### config.mk
export PLATFORM = asap7
export DESIGN_NAME = univ_shift_reg_flat
export DESIGN_NICKNAME = d
export VERILOG_FILES = /design/src/rtl/shreg_pkg.sv /design/src/rtl/univ_shift_reg_if.sv /design/src/rtl/shreg_next.sv /design/src/rtl/univ_shift_reg.sv /design/src/flat_wrapper.sv
export SDC_FILE = /design/constraint.sdc
export NUM_CORES = 1
export LEC_CHECK = 0
export BUFFER_PORTS_ARGS = -buffer_cell BUFx2_ASAP7_75t_R
export CORE_ASPECT_RATIO = 2
export CORE_UTILIZATION = 55
export CORNER = BC
export CTS_BUF_LIST = BUFx4_ASAP7_75t_R
export DETAILED_ROUTE_END_ITERATION = 10
export PLACE_DENSITY = 0.92
export SYNTH_ARGS = -nofsm -noshare
export SYNTH_HDL_FRONTEND = slang
export SYNTH_SLANG_ARGS = --single-unit
### constraint.sdc
# times in ps, capacitances in fF
create_clock -name clk -period 480 [get_ports clk]
set_clock_uncertainty 20 [all_clocks]
set_input_delay 24 -clock clk [delete_from_list [all_inputs] [get_ports clk]]
set_output_delay 24 -clock clk [all_outputs]
set_load 2 [all_outputs]
### src/rtl/shreg_pkg.sv
// Shared encodings for the universal shift register: shift modes and burst FSM states.
package shreg_pkg;

  typedef logic [2:0] mode_t;

  localparam mode_t MODE_HOLD = 3'b000;
  localparam mode_t MODE_SHL  = 3'b001;
  localparam mode_t MODE_SHR  = 3'b010;
  localparam mode_t MODE_ASR  = 3'b011;
  localparam mode_t MODE_ROL  = 3'b100;
  localparam mode_t MODE_ROR  = 3'b101;

  typedef logic [1:0] state_t;

  localparam state_t ST_IDLE  = 2'd0;
  localparam state_t ST_SHIFT = 2'd1;
  localparam state_t ST_DONE  = 2'd2;

endpackage

### src/rtl/univ_shift_reg_if.sv
// Control/data bundle for univ_shift_reg.
// Build option: SHREG_PARITY_EN adds the registered parity output par_out.
interface univ_shift_reg_if
  import shreg_pkg::*;
#(
  parameter int WIDTH = 8,
  parameter int CNT_W = 4
);

  // Handshake: start is taken only while idle (busy=0, done=0); busy is then high for exactly
  // count cycles, one shift each, followed by a single-cycle done pulse with busy low.
  logic             load;
  logic [WIDTH-1:0] par_in;
  mode_t            mode;
  logic             step;
  logic             start;
  logic [CNT_W-1:0] count;
  logic             sin_l;
  logic             sin_r;
  logic [WIDTH-1:0] q;
  logic             sout_l;
  logic             sout_r;
  logic             busy;
  logic             done;
  state_t           state;
`ifdef SHREG_PARITY_EN
  logic             par_out;
`endif

  modport master (
    output load, par_in, mode, step, start, count, sin_l, sin_r,
`ifdef SHREG_PARITY_EN
    input  par_out,
`endif
    input  q, sout_l, sout_r, busy, done, state
  );

  modport slave (
    input  load, par_in, mode, step, start, count, sin_l, sin_r,
`ifdef SHREG_PARITY_EN
    output par_out,
`endif
    output q, sout_l, sout_r, busy, done, state
  );

endinterface

### src/rtl/shreg_next.sv
// Combinational next-value function for one shift of the register in the given mode.
module shreg_next
  import shreg_pkg::*;
#(
  parameter int WIDTH = 8
) (
  input  mode_t            mode,
  input  logic [WIDTH-1:0] q,
  input  logic             sin_l,
  input  logic             sin_r,
  output logic [WIDTH-1:0] q_next
);

  always_comb begin
    q_next = q;
    case (mode)
      MODE_SHL: q_next = {q[WIDTH-2:0], sin_r};
      MODE_SHR: q_next = {sin_l, q[WIDTH-1:1]};
      MODE_ASR: q_next = {q[WIDTH-1], q[WIDTH-1:1]};
      MODE_ROL: q_next = {q[WIDTH-2:0], q[WIDTH-1]};
      MODE_ROR: q_next = {q[0], q[WIDTH-1:1]};
      default:  q_next = q;
    endcase
  end

endmodule

### src/rtl/univ_shift_reg.sv
// Universal shift register with parallel load, single step and counted burst shifting.
// Build option: define SHREG_PARITY_EN to add registered parity output par_out.
module univ_shift_reg
  import shreg_pkg::*;
#(
  parameter int WIDTH = 8,
  parameter int CNT_W = 4
) (
  input logic           clk,
  input logic           rst_n,
  univ_shift_reg_if.slave bus
);

  state_t           state, state_d;
  logic [CNT_W-1:0] remaining, rem_d;
  mode_t            mode_l, mode_d;
  logic [WIDTH-1:0] q_r, q_d;
  logic             busy_r, busy_d;
  logic             done_r, done_d;
  mode_t            shift_mode;
  logic [WIDTH-1:0] shift_q;

  // Bursts use the mode captured at start; single steps use the live mode.
  assign shift_mode = (state == ST_SHIFT) ? mode_l : bus.mode;

  shreg_next #(.WIDTH(WIDTH)) u_next (
    .mode   (shift_mode),
    .q      (q_r),
    .sin_l  (bus.sin_l),
    .sin_r  (bus.sin_r),
    .q_next (shift_q)
  );

  always_comb begin
    state_d = state;
    rem_d   = remaining;
    mode_d  = mode_l;
    q_d     = q_r;
    busy_d  = 1'b0;
    done_d  = 1'b0;
    case (state)
      ST_IDLE: begin
        if (bus.load) begin
          q_d = bus.par_in;
        end else if (bus.start) begin
          if (bus.count != '0) begin
            state_d = ST_SHIFT;
            rem_d   = bus.count;
            mode_d  = bus.mode;
            busy_d  = 1'b1;
          end else begin
            state_d = ST_DONE;
            done_d  = 1'b1;
          end
        end else if (bus.step) begin
          q_d = shift_q;
        end
      end
      ST_SHIFT: begin
        q_d   = shift_q;
        rem_d = remaining - CNT_W'(1);
        if (remaining == CNT_W'(1)) begin
          state_d = ST_DONE;
          done_d  = 1'b1;
        end else begin
          busy_d = 1'b1;
        end
      end
      ST_DONE: state_d = ST_IDLE;
      default: state_d = ST_IDLE;
    endcase
  end

  always_ff @(posedge clk or negedge rst_n) begin
    if (!rst_n) begin
      state     <= ST_IDLE;
      remaining <= '0;
      mode_l    <= MODE_HOLD;
      q_r       <= '0;
      busy_r    <= 1'b0;
      done_r    <= 1'b0;
    end else begin
      state     <= state_d;
      remaining <= rem_d;
      mode_l    <= mode_d;
      q_r       <= q_d;
      busy_r    <= busy_d;
      done_r    <= done_d;
    end
  end

  assign bus.q      = q_r;
  assign bus.sout_l = q_r[WIDTH-1];
  assign bus.sout_r = q_r[0];
  assign bus.busy   = busy_r;
  assign bus.done   = done_r;
  assign bus.state  = state;

`ifdef SHREG_PARITY_EN
  logic par_r;

  always_ff @(posedge clk or negedge rst_n) begin
    if (!rst_n) par_r <= 1'b0;
    else        par_r <= ^q_d;
  end

  assign bus.par_out = par_r;
`endif

endmodule
### src/flat_wrapper.sv
// flat-port wrapper written by rule: the top's interface ports become plain ports
module univ_shift_reg_flat import shreg_pkg::*;
#(
  parameter int WIDTH = 8,
  parameter int CNT_W = 4
)
  (clk, rst_n, bus_load, bus_par_in, bus_mode, bus_step, bus_start, bus_count, bus_sin_l, bus_sin_r, bus_q, bus_sout_l, bus_sout_r, bus_busy, bus_done, bus_state);
  univ_shift_reg_if #(.WIDTH(WIDTH), .CNT_W(CNT_W)) bus_i ();
  input logic clk;
  input logic rst_n;
  input wire logic [$bits(bus_i.load)-1:0] bus_load;
  input wire logic [$bits(bus_i.par_in)-1:0] bus_par_in;
  input wire logic [$bits(bus_i.mode)-1:0] bus_mode;
  input wire logic [$bits(bus_i.step)-1:0] bus_step;
  input wire logic [$bits(bus_i.start)-1:0] bus_start;
  input wire logic [$bits(bus_i.count)-1:0] bus_count;
  input wire logic [$bits(bus_i.sin_l)-1:0] bus_sin_l;
  input wire logic [$bits(bus_i.sin_r)-1:0] bus_sin_r;
  output wire logic [$bits(bus_i.q)-1:0] bus_q;
  output wire logic [$bits(bus_i.sout_l)-1:0] bus_sout_l;
  output wire logic [$bits(bus_i.sout_r)-1:0] bus_sout_r;
  output wire logic [$bits(bus_i.busy)-1:0] bus_busy;
  output wire logic [$bits(bus_i.done)-1:0] bus_done;
  output wire logic [$bits(bus_i.state)-1:0] bus_state;
  assign bus_i.load = bus_load;
  assign bus_i.par_in = bus_par_in;
  assign bus_i.mode = bus_mode;
  assign bus_i.step = bus_step;
  assign bus_i.start = bus_start;
  assign bus_i.count = bus_count;
  assign bus_i.sin_l = bus_sin_l;
  assign bus_i.sin_r = bus_sin_r;
  assign bus_q = bus_i.q;
  assign bus_sout_l = bus_i.sout_l;
  assign bus_sout_r = bus_i.sout_r;
  assign bus_busy = bus_i.busy;
  assign bus_done = bus_i.done;
  assign bus_state = bus_i.state;
  univ_shift_reg #(.WIDTH(WIDTH), .CNT_W(CNT_W)) u_core (.clk(clk), .rst_n(rst_n), .bus(bus_i));
endmodule
-- Word level (Yosys, flattened, before mapping)
Cells that the tools add are included.
- add/sub/neg operators: 1
- equality and inequality tests: 13
- mux-type cells: 25
- bitwise gates (word level): 1
- reduce and logical (&&, ||, !) cells: 7
- operators by type and width (cell ; count):
    $pmux W8 S5 ; 1
    $mux W8 ; 3
    $pmux W8 S2 ; 1
    $mux W4 ; 3
    $mux W1 ; 8
    $mux W2 ; 4
    $pmux W4 S2 ; 1
    $reduce_and A4 Y1 ; 2
    $eq A3 B2 Y1 const B ; 2
    $eq A3 B3 Y1 const B ; 2
    $ne A2 B2 Y1 const B ; 3
    $ne A3 B3 Y1 const B ; 2
    $reduce_and A3 Y1 ; 2
    $eq A4 B1 Y1 const B ; 1
    $pmux W1 S2 ; 2
    $pmux W2 S2 ; 1
    $reduce_bool A4 Y1 ; 1
    $sub A4 B1 Y4 const B ; 1
    $eq A3 B1 Y1 const B ; 1
    $mux W3 ; 1
    $eq A2 B1 Y1 const B ; 1
    $logic_not A2 Y1 ; 1
    $ne A2 B1 Y1 const B ; 1
    $reduce_bool A2 Y1 ; 1
    $not A1 Y1 ; 1
- flip-flop bits (word level): 19
- input port bits: 22
- output and inout bits: 14
- word-level logic and storage cells: 53

-- Logic depth before layout (Yosys ltp)
Gate-level depths: netlist of run 1.
- word-level depth: 8
- depth in mapped cells: 7
- mapped depth without buffers: 5

-- Hierarchy
A second synthesis of run 1 with hierarchy kept.
- cell total of the unflattened synthesis: 181
- area, all modules: 22.453 um^2
- by module, submodules not included (module ; instances ; cells an instance ; area an instance (um^2)):
    univ_shift_reg ; 1 ; 125 ; 16.694
    shreg_next ; 1 ; 56 ; 5.759

-- Least setup slack after synthesis of run 1
OpenSTA, ideal clock, no wires.
- path kind: flip-flop to flip-flop
- start: register u_core.state[1], in the netlist u_core.bus.state[1]
- end: register u_core.q_r[0], in the netlist u_core.bus.q[0]
- setup time: 15.4 ps
- arrival time: 180.0 ps
- data required time: 444.6 ps
- setup slack: 264.6 ps
- stages on the path, launching flop included: 7
- buffers on the path: 1
- clock period less this slack: 215.4 ps
- cell sequence: DFFASRHQNx1 INVx4 BUFx12f OR4x1 OA211x2 OA33x2 AOI221x1
- longest elaborated chain between the ends: 8
- elaborated cells on any way between the ends: 17
- RTL lines (element ; RTL line ; source):
    start: declaration ; univ_shift_reg.sv:14 ; state_t state, state_d;
    start signal: assignment ; univ_shift_reg.sv:83 ; state <= state_d;
    $eq A2 B1 Y1 ; univ_shift_reg.sv:24, univ_shift_reg.sv:41 ;
    $mux W3 ; univ_shift_reg.sv:24 ; assign shift_mode = (state == ST_SHIFT) ? mode_l : bus.mode;
    $eq A3 B3 Y1 (tied with other cells) ; shreg_next.sv:16 ; case (mode)
    $pmux W8 S5 ; shreg_next.sv:16 ;
    $mux W8 ; univ_shift_reg.sv:55 ; end else if (bus.step) begin
    $mux W8 ; univ_shift_reg.sv:45 ; end else if (bus.start) begin
    $mux W8 ; univ_shift_reg.sv:43 ; if (bus.load) begin
    $pmux W8 S2 ; univ_shift_reg.sv:41 ; case (state)
    end signal: assignment ; univ_shift_reg.sv:86 ; q_r <= q_d;
    end: declaration ; univ_shift_reg.sv:17 ; logic [WIDTH-1:0] q_r, q_d;
Several ways; a longest one is shown, not always the timed one. The select of a mux whose other input is x is not followed.
A chain may end at the register's enable or synchronous reset.

-- Worst setup path after layout of run 1
- start: register u_core.state[0], in the netlist u_core.bus.state[0]
- end: register u_core.q_r[6], in the netlist u_core.bus.q[6]
The elaborated chain is that of the path after synthesis.

==> results of run 1 <==
per-layer routing:
layer,share of wire,wire length (µm),vias to the layer above,track usage
M7,0,0,-,0
M6,0,0,0,0
M5,0.040,19,0,0.0274
M4,0.098,47,18,0.0231
M3,0.58,281,113,0.200
M2,0.27,132,1040,0.135
M1,-,-,734,-
cell families (layout without fill, tap and decap cells):
group	Yosys count	in the layout	share of synthesized area
compound gates	61	61	0.352
xor+xnor	2	2	0.0145
buf+inv	46	90	0.121
flops	19	19	0.326
other cells	1	19	0.00198
simple gates	43	43	0.185
per-stage QoR:
| stage | std cells | cell area, µm² | utilization | hold WS, ps | setup slack, ps |
|---|---|---|---|---|---|
| 6_report | 298 | 27.8 | 0.728 | 0.178 | 181 |
| 5_1_grt | 298 | 27.8 | 0.728 | 0.787 | 177 |
| 4_1_cts | 298 | 27.8 | 0.728 | 0.160 | 188 |
| 3_5_place_dp | 275 | 26.1 | 0.682 | 13.0 | 191 |
| 3_3_place_gp | 275 | 26.1 | 0.682 | 12.9 | 197 |
| 2_1_floorplan | 190 | 22.9 | - | -12.9 | 265 |
repair_timing:
action | CTS | global route
hold endpoints to repair | 33 | 0
hold buffers | 19 | 0
setup buffers | 0 | 0
cell type report:
| cell class | count | share of cell area |
|---|---|---|
| multi-input cells | 106 | 0.438 |
| well taps | 64 | 0.0671 |
| tie cells | 19 | 0.0299 |
| clock inverters | 1 | 0.00210 |
| inverters | 32 | 0.0519 |
| repair buffers | 54 | 0.141 |
| clock buffers | 3 | 0.0110 |
| flip-flops and latches | 19 | 0.259 |
power groups by stage:
stage	Combinational, W	Clock [W]	Sequential (W)
4_1_cts	0.000320	0.0000359	0.000158
5_1_grt	0.000333	0.0000369	0.000161
3_5_place_dp	0.000316	0	0.000160
3_3_place_gp	0.000311	0	0.000159
6_report	0.000323	0.0000358	0.000159
2_1_floorplan	0.000301	0	0.000137
worst paths after layout:
kind	cells past startpoint	to
hold reg to reg	2	u_core.remaining[3]$_DFFE_PN0P_
setup reg to reg	5	u_core.bus.q[6]$_DFFE_PN0P_
min in group asynchronous	4	u_core.bus.q[7]$_DFFE_PN0P_
setup / recovery	5	u_core.bus.q[6]$_DFFE_PN0P_
hold / removal	4	u_core.bus.q[5]$_DFFE_PN0P_
max in group asynchronous	4	u_core.remaining[0]$_DFFE_PN0P_
registers in the layout, summed over array words and instances, names as in the netlist:
register          flops
u_core.bus.state      2
u_core.bus.done       1
u_core.bus.busy       1
u_core.bus.q          8
u_core.mode_l         3
u_core.remaining      4
critical path, cell delays in order (launching register included):
cell,delay [ps]
DFFASRHQNx1,98
INVx1,54
NAND2x1,44
AO221x1,40
OA21x2,21
AOI221x1,12
placed cells by master, fill, tap and decap left out, drive strengths merged, types with 2 or more instances in the layout:
cell	netlist	routed
OAI21	3	3
AND2	2	2
DFFASRHQN	19	19
AND3	8	8
NOR2	4	4
INV	32	33
AO21	16	16
BUF	14	57
AO221	3	3
TIEHI	1	19
NAND2	5	5
OA211	6	6
OR3	6	6
OA33	7	7
XNOR2	2	2
AND4	11	11
AO22	3	3
OA21	8	8
OR4	3	3
AOI21	5	5
AOI221	8	8
OR2	2	2
==> results.yml, run 1 <==
logic_synthesis:
  syn-instance-count: 172
  yosys_most_used_dff: "DFFASRHQNx1"
  syn-mean-instance-area_um2: 0.129
  ys_top_cells_by_count: "INVx1 (31), DFFASRHQNx1 (19), AO21x1 (16)"
  synth_area_leader_cell: "DFFASRHQNx1"
  yosysWarnings: 1
  synthTopCellsByArea: "DFFASRHQNx1 (33%), AOI221x1 (7.4%), AO21x1 (6.3%)"
  synth_area_um2: 22.1
  ys_seq_elements: 19
  yosysUniqueCellTypes: 30
  ys_async_sr_fraction: 1.00
  netlist.area_leader.share: 0.326
  ys_seq_area_frac: 0.326
  synth_most_common_cell: "INVx1"
setup_path:
  critPathRequiredTime_ps: 493
  r2r_start: "u_core.bus.state[0]$_DFFE_PN0P_"
  critPathArrivalTime_ps: 312
  critical_path_class: "reg -> reg"
  r2r_slack_ps: 181
  critPathMaxFanout: 24
  endpoint_kind: "flop"
  setup.worst_path.start: "u_core.bus.state[0]$_DFFE_PN0P_"
  cp-start-kind: "flop"
pwr:
  clockPowerShare: 0.069
  power_density_mw_per_mm2: 18600
  internal_power_w: 0.000286
  total_power_w: 0.000517
  p_comb_frac: 0.624
  pwr-share-seq: 0.307
  leakage_nw: 12.6
  ir_drop_v: 0.00577
  p_switching_w: 0.000231
  netSwitchingFraction: 0.447
global_route:
  grt_remaining_overflow: 0
  grt_max_degree: 25
  track_usage: 0.0810
  grt_pass1_vias: 1786
  grt_pass1_wl_um: 772
floorplanning:
  die_area_um2: 71.1
  rows: 32
  core_area_um2: 38.3
  dieHeight_um: 11.0
  start_util: 0.578
  io-pin-count: 36
  die_w_um: 6.48
cells_and_area:
  syn_to_final_growth_pct: 25.8
  regArea_um2: 7.20
  diodes: 0
  n_fill_cell: 194
  drive_gt1_frac: 0.380
  multi_input_area_um2: 12.2
  fin_nets: 257
hold_path:
  hp-class: "in -> reg"
  min_from: "bus_par_in[5]"
detailed_routing:
  initialDrtViolationCount: 47
  vias_per_cell: 6.39
  first_pass_iters: 3
  wirelength_um: 481
  wl_per_cell_um: 1.61
  ant_nets: 0
  drc: 0
  vias: 1905
sta:
  maxSlewHeadroom: 0.587
  rsz0062_at_grt: "no"
  setup-tns-final_ps: 0
  setup_viol: 0
  period_needed_ps: 299
  worst_pin_slew_ps: 132
  max_freq_mhz: 3350
  hold_viol_final: 0
  fin_crit_sh: 0.622
  slew_viol_final: 0
clock_network:
  path_clk_slew_ps: 18
  clock_sinks: 19
  ctsResizeCount: 0
  cts_buffer_depth: 2
  worstSkewPairLatency_ps: 40
  htreeDepth: 1
  clock-root-buffer: "BUFx4"
  cts_tree: "done"
  cts_inserted_buffers: 3
placed_design:
  hpwl_um: 376
  io_buffer_count: 35
  globalplace.congestion: 0.545
outcome:
  status: "completed"
flow_run:
  cap_viol_max_count: 0
No activity file was read; power rests on OpenSTA's default activity.
==> run 2, diff against run 1 <==
Settings changed: ABC_AREA set to 1.
Clock period 480 ps to 300 ps, I/O delays scaled along.
==> run 2 against run 1 <==
Non-clock buffer count increased by 31. Sequential power increased by 38%. Maximum frequency increased by 8.1%. Utilization increased by 5.1 points. Critical endpoint is now u_core.bus.q[0]$_DFFE_PN0P_.
==> results.yml, run 2 <==
outcome:
  status: "completed"
logic_synthesis:
  syn-instance-count: 181
  yosysWarnings: 1
  synth_most_common_cell: "OAI21x1"
  ys_seq_area_frac: 0.307
  netlist.area_leader.share: 0.307
  yosysUniqueCellTypes: 28
  yosys_most_used_dff: "DFFASRHQNx1"
  synth_area_leader_cell: "DFFASRHQNx1"
  synth_area_um2: 23.5
  ys_top_cells_by_count: "OAI21x1 (37), NAND2x1 (33), INVx1 (21)"
  syn-mean-instance-area_um2: 0.130
  synthTopCellsByArea: "DFFASRHQNx1 (31%), OAI21x1 (18%), NAND2x1 (12%)"
  ys_seq_elements: 19
  ys_async_sr_fraction: 1.00
cells_and_area:
  drive_gt1_frac: 0.414
  syn_to_final_growth_pct: 35.7
  final_cell_mix: "BUFx2 (83), OAI21x1 (37), NAND2x1 (33)"
  design_area_um2: 31.8
  n_fill_cell: 181
  diodes: 0
  largest_reg_flops: 8
  final_common_cell: "BUFx2"
  fin_nets: 303
pwr:
  ir_drop_v: 0.0119
  p_switching_w: 0.000534
  pwr-share-seq: 0.216
  netSwitchingFraction: 0.528
  internal_power_w: 0.000478
  clockPowerShare: 0.057
  leakage_nw: 16.7
  p_comb_frac: 0.726
  power_density_mw_per_mm2: 31800
floorplanning:
  dieHeight_um: 11.2
  rows: 33
  io-pin-count: 36
  start_util: 0.574
  core_area_um2: 40.9
  die_area_um2: 74.4
  die_w_um: 6.62
detailed_routing:
  wl_m2_um: 159
  vias: 1960
  m4_length_um: 47
  first_pass_iters: 2
  drc: 0
  vias_per_cell: 5.66
  ant_nets: 0
  wirelength_um: 527
  wl_m3_um: 306
  initialDrtViolationCount: 32
  wl_per_cell_um: 1.52
setup_path:
  crit_path_top_delay_cell: "DFFASRHQNx1"
  crit_chain: "INVx8, OAI21x1, NAND2x2, NAND2x2, NOR2x2, AOI21x1, NAND2x1, OAI21x1, BUFx2, NAND2x1, BUFx2"
  r2r_slack_ps: 24
  critical_path_class: "reg -> reg"
  critPathRequiredTime_ps: 309
  cp-start-kind: "flop"
  slowest_delay_ps: 81
  critPathMaxFanout: 8
  endpoint_kind: "flop"
  critPathArrivalTime_ps: 285
clock_network:
  cts_inserted_buffers: 3
  cts_buffer_depth: 2
  clock-root-buffer: "BUFx4"
  htreeDepth: 1
  post-cts-setup-buffers: 0
  worstSkewPairLatency_ps: 40
  cts_tree: "done"
  ctsResizeCount: 0
  clock_sinks: 19
  path_clk_slew_ps: 18
placed_design:
  placed_cell_area_um2: 28.0
  io_buffer_count: 35
  hpwl_um: 380
  globalplace.congestion: 0.554
global_route:
  grt_remaining_overflow: 0
  grt_pass1_wl_um: 916
  track_usage: 0.0964
  grt_max_degree: 20
  grt_pass1_vias: 2064
sta:
  period_needed_ps: 276
  setup_viol: 0
  maxSlewHeadroom: 0.699
  hold_viol_final: 0
  slew_viol_final: 0
  fin_crit_sh: 0.921
  setup-tns-final_ps: 0
  max_freq_mhz: 3620
  worst_pin_slew_ps: 96.4
  rsz0062_at_grt: "no"
hold_path:
  hp-class: "in -> reg"
flow_run:
  cap_viol_max_count: 0
==> run 2: cell types whose count changed in the layout (fill, tap and decap cells not counted), moves of 7 or more <==
cell	previous run	this run
OAI21x1	3	37
BUFx2	54	83
NAND2x1	5	33
INVx1	31	21
AND4x1	10	2
AOI221x1	8	0
OA33x2	7	0
==> run 2: final cells by class <==
class                   instances  area (µm²)  area share
multi-input cells             128        14.0       0.439
flip-flops and latches         19        7.20       0.226
repair buffers                 85        6.23       0.196
well taps                      66        1.92      0.0604
inverters                      25        1.33      0.0417
tie cells                      19       0.831      0.0261
clock buffers                   3       0.306     0.00962
clock inverters                 1      0.0583     0.00183
==> run 2: power groups by stage <==
stage	Combinational, W	Sequential [W]	Clock [W]
5_1_grt	0.000768	0.000221	0.0000603
4_1_cts	0.000728	0.000219	0.0000576
3_5_place_dp	0.000681	0.000221	0
2_1_floorplan	0.000627	0.000204	0
6_report	0.000736	0.000219	0.0000579
3_3_place_gp	0.000671	0.000220	0
==> run 2: through the flow <==
step	hold slack (ps)	std cells	worst slack (ps)	power, W	util
2_1_floorplan	-21.9	199	89.0	0.000831	-
3_3_place_gp	4.64	294	59.3	0.000891	0.684
3_5_place_dp	4.61	294	53.5	0.000902	0.684
4_1_cts	2.47	346	30.5	0.00100	0.779
5_1_grt	2.87	346	15.8	0.00105	0.779
6_report	1.39	346	23.6	0.00101	0.779
==> run 2: critical path: cells and delay by family, from the launching register on <==
| family | cells | cell delay, ps |
|---|---|---|
| AO/OA/AOI/OAI | 3 | 32 |
| buffers and inverters | 3 | 47 |
| flip-flops | 1 | 81 |
| AND/OR/NAND/NOR | 5 | 81 |
==> run 2: worst paths after layout <==
check,start,end,cells after the start
setup reg to reg,u_core.bus.state[1]$_DFFE_PN0P_,u_core.bus.q[0]$_DFFE_PN0P_,11
setup / recovery,u_core.bus.state[1]$_DFFE_PN0P_,u_core.bus.q[0]$_DFFE_PN0P_,11
max in group asynchronous,rst_n,u_core.bus.q[2]$_DFFE_PN0P_,5
min in group asynchronous,rst_n,u_core.mode_l[1]$_DFFE_PN0P_,5
hold reg to reg,u_core.remaining[3]$_DFFE_PN0P_,u_core.remaining[3]$_DFFE_PN0P_,1
hold / removal,bus_par_in[4],u_core.bus.q[4]$_DFFE_PN0P_,6
==> run 2: logic make-up after synthesis <==
kind of cell    share of synthesized area
compound gates                      0.302
other cells                       0.00186
flops                               0.307
buf+inv                            0.0963
xor+xnor                          0.00745
simple gates                        0.286
==> run 2: per-layer routing <==
metal	share of wire	global-route usage	up-vias
M2	0.30	0.181	1055
M6	0	0	0
M5	0.027	0.0263	0
M3	0.58	0.229	118
M7	0	0	-
M1	-	-	769
M4	0.089	0.0237	18
==> run 2: repair_timing <==
item,in CTS,in global routing
hold buffers,48,0
setup endpoints to repair,0,0
endpoints found under the hold margin,36,0
==> run 3, diff against run 2 <==
Settings changed: CELL_PAD_IN_SITES_DETAIL_PLACEMENT set to 1, CELL_PAD_IN_SITES_GLOBAL_PLACEMENT set to 1, CORE_UTILIZATION 55 to 45, PLACE_DENSITY 0.92 to 0.95, SKIP_CTS_REPAIR_TIMING set to 1.
Clock period 300 ps to 310 ps, I/O delays scaled along.
==> run 3 against run 2 <==
The run now ends with negative hold slack unresolved. Global-route usage shrank 2.2 points. Die area grew 17%. Sequential cell count is the same. Maximum frequency grew 1.0%. Worst setup slack gained 13 ps. Non-clock buffer count shrank 2. Register-to-register slack gained 13 ps. Worst hold slack lost 2.8 ps. Sequential share of layout area shrank 0.083 points. Highest routed layer unchanged.
==> results.yml, run 3 (synthesized netlist as in run 2, its figures left out) <==
sta:
  maxSlewHeadroom: 0.671
  slew_viol_final: 0
  hold_viol_final: 1
  setup_viol: 0
  hold-worst-slack_ps: -1.40
  max_freq_mhz: 3660
  fin_crit_sh: 0.882
  period_needed_ps: 274
  rsz0062_at_grt: "no"
  setup-tns-final_ps: 0
  worst_pin_slew_ps: 105
pwr:
  ir_drop_v: 0.0114
  leakage_nw: 16.5
  power_density_mw_per_mm2: 30600
outcome:
  violations: "negative hold slack"
  status: "finished with violations"
floorplanning:
  core_area_um2: 50.7
  dieHeight_um: 12.2
  die_area_um2: 86.8
  io-pin-count: 36
  die_w_um: 7.11
  start_util: 0.463
  rows: 37
cells_and_area:
  final_cell_mix: "BUFx2 (82), OAI21x1 (37), NAND2x1 (33)"
  fin_nets: 301
  regArea_um2: 7.20
  final_common_cell: "BUFx2"
  n_fill_cell: 423
  largest_reg_flops: 8
  diodes: 0
  syn_to_final_growth_pct: 36.1
  final_cells: 352
  drive_gt1_frac: 0.410
  multi_input_area_um2: 14.0
detailed_routing:
  wirelength_um: 569
  ant_nets: 0
  wl_m2_um: 164
  wl_m3_um: 358
  vias_per_cell: 5.39
  m4_length_um: 32
  drc: 0
  first_pass_iters: 3
  vias: 1898
  initialDrtViolationCount: 38
  wl_per_cell_um: 1.62
setup_path:
  critical_path_class: "reg -> reg"
  crit_chain: "INVx8, OAI21x1, NAND2x2, AND2x2, OAI21x1, NAND2x1, OAI21x1, BUFx2, NAND2x1, BUFx2"
  setup.worst_path.start: "u_core.bus.state[1]$_DFFE_PN0P_"
  reg2reg_depth: 10
  endpoint_kind: "flop"
  r2r-end: "u_core.bus.q[0]$_DFFE_PN0P_"
  cp_common_cell: "OAI21x1"
  slowest_delay_ps: 84
  cp-start-kind: "flop"
  crit_path_end: "u_core.bus.q[0]$_DFFE_PN0P_"
  r2r_start: "u_core.bus.state[1]$_DFFE_PN0P_"
  critPathArrivalTime_ps: 281
  critPathMaxFanout: 8
  critPathRequiredTime_ps: 318
  crit_path_top_delay_cell: "DFFASRHQNx1"
  r2r_slack_ps: 36
placed_design:
  hpwl_um: 435
  io_buffer_count: 35
  globalplace.congestion: 0.538
  dp_cells: 301
clock_network:
  cts_tree: "done"
  path_clk_slew_ps: 17
  clock_sinks: 19
  cts_inserted_buffers: 3
  worstSkewPairLatency_ps: 39
  clock-root-buffer: "BUFx4"
  htreeDepth: 1
  cts_buffer_depth: 2
global_route:
  grt_max_degree: 20
  grt_remaining_overflow: 0
  grt_pass1_vias: 1805
  track_usage: 0.0746
  grt_pass1_wl_um: 829
hold_path:
  hp-class: "in -> reg"
flow_run:
  cap_viol_max_count: 0
==> run 3: critical path, delay by kind of cell (launching register included) <==
family	cells	cell delay, ps
compound gates	3	30
buf+inv	3	47
flops	1	84
simple gates	4	76
==> run 3: power breakdown <==
group | internal [W] | switching [W]
Sequential | 0.000159 | 0.0000458
Clock | 0.0000309 | 0.0000296
Combinational | 0.000272 | 0.000440
==> run 3: worst min-delay path by stage <==
stage	cells past startpoint	startpoint	slack [ps]	end
final	6	bus_sin_l	-1	u_core.bus.q[7]$_DFFE_PN0P_
after global routing	6	bus_sin_l	1	u_core.bus.q[7]$_DFFE_PN0P_
after CTS	1	rst_n	-36	u_core.bus.q[4]$_DFFE_PN0P_
after detailed placement	1	rst_n	6	u_core.bus.q[4]$_DFFE_PN0P_
after global placement	1	rst_n	5	u_core.bus.q[3]$_DFFE_PN0P_
after floorplan	0	rst_n	-21	u_core.bus.busy$_DFF_PN0_
==> run 3: cell type report <==
class,count,share of cell area
Tap cell,74,0.0675
Tie cell,19,0.0260
Clock buffer,4,0.0128
Inverter,25,0.0415
Timing Repair Buffer,83,0.190
Multi-Input combinational cell,128,0.437
Sequential cell,19,0.225
==> run 3: metrics by stage <==
step	area [µm²]	utilization	setup WS [ps]	total power, W
2_1_floorplan	24.3	-	99.0	0.000804
3_3_place_gp	28.1	0.555	63.0	0.000865
3_5_place_dp	28.1	0.555	57.7	0.000879
4_1_cts	28.5	0.563	55.1	0.000939
5_1_grt	32.0	0.630	27.9	0.00102
6_report	32.0	0.630	36.4	0.000977
==> run 3: per-layer routing <==
layer / part of all wire / track usage
M2: 0.29 / 0.119
M3: 0.63 / 0.194
M4: 0.056 / 0.0160
M5: 0.025 / 0.0226
M6: 0 / 0
M7: 0 / 0
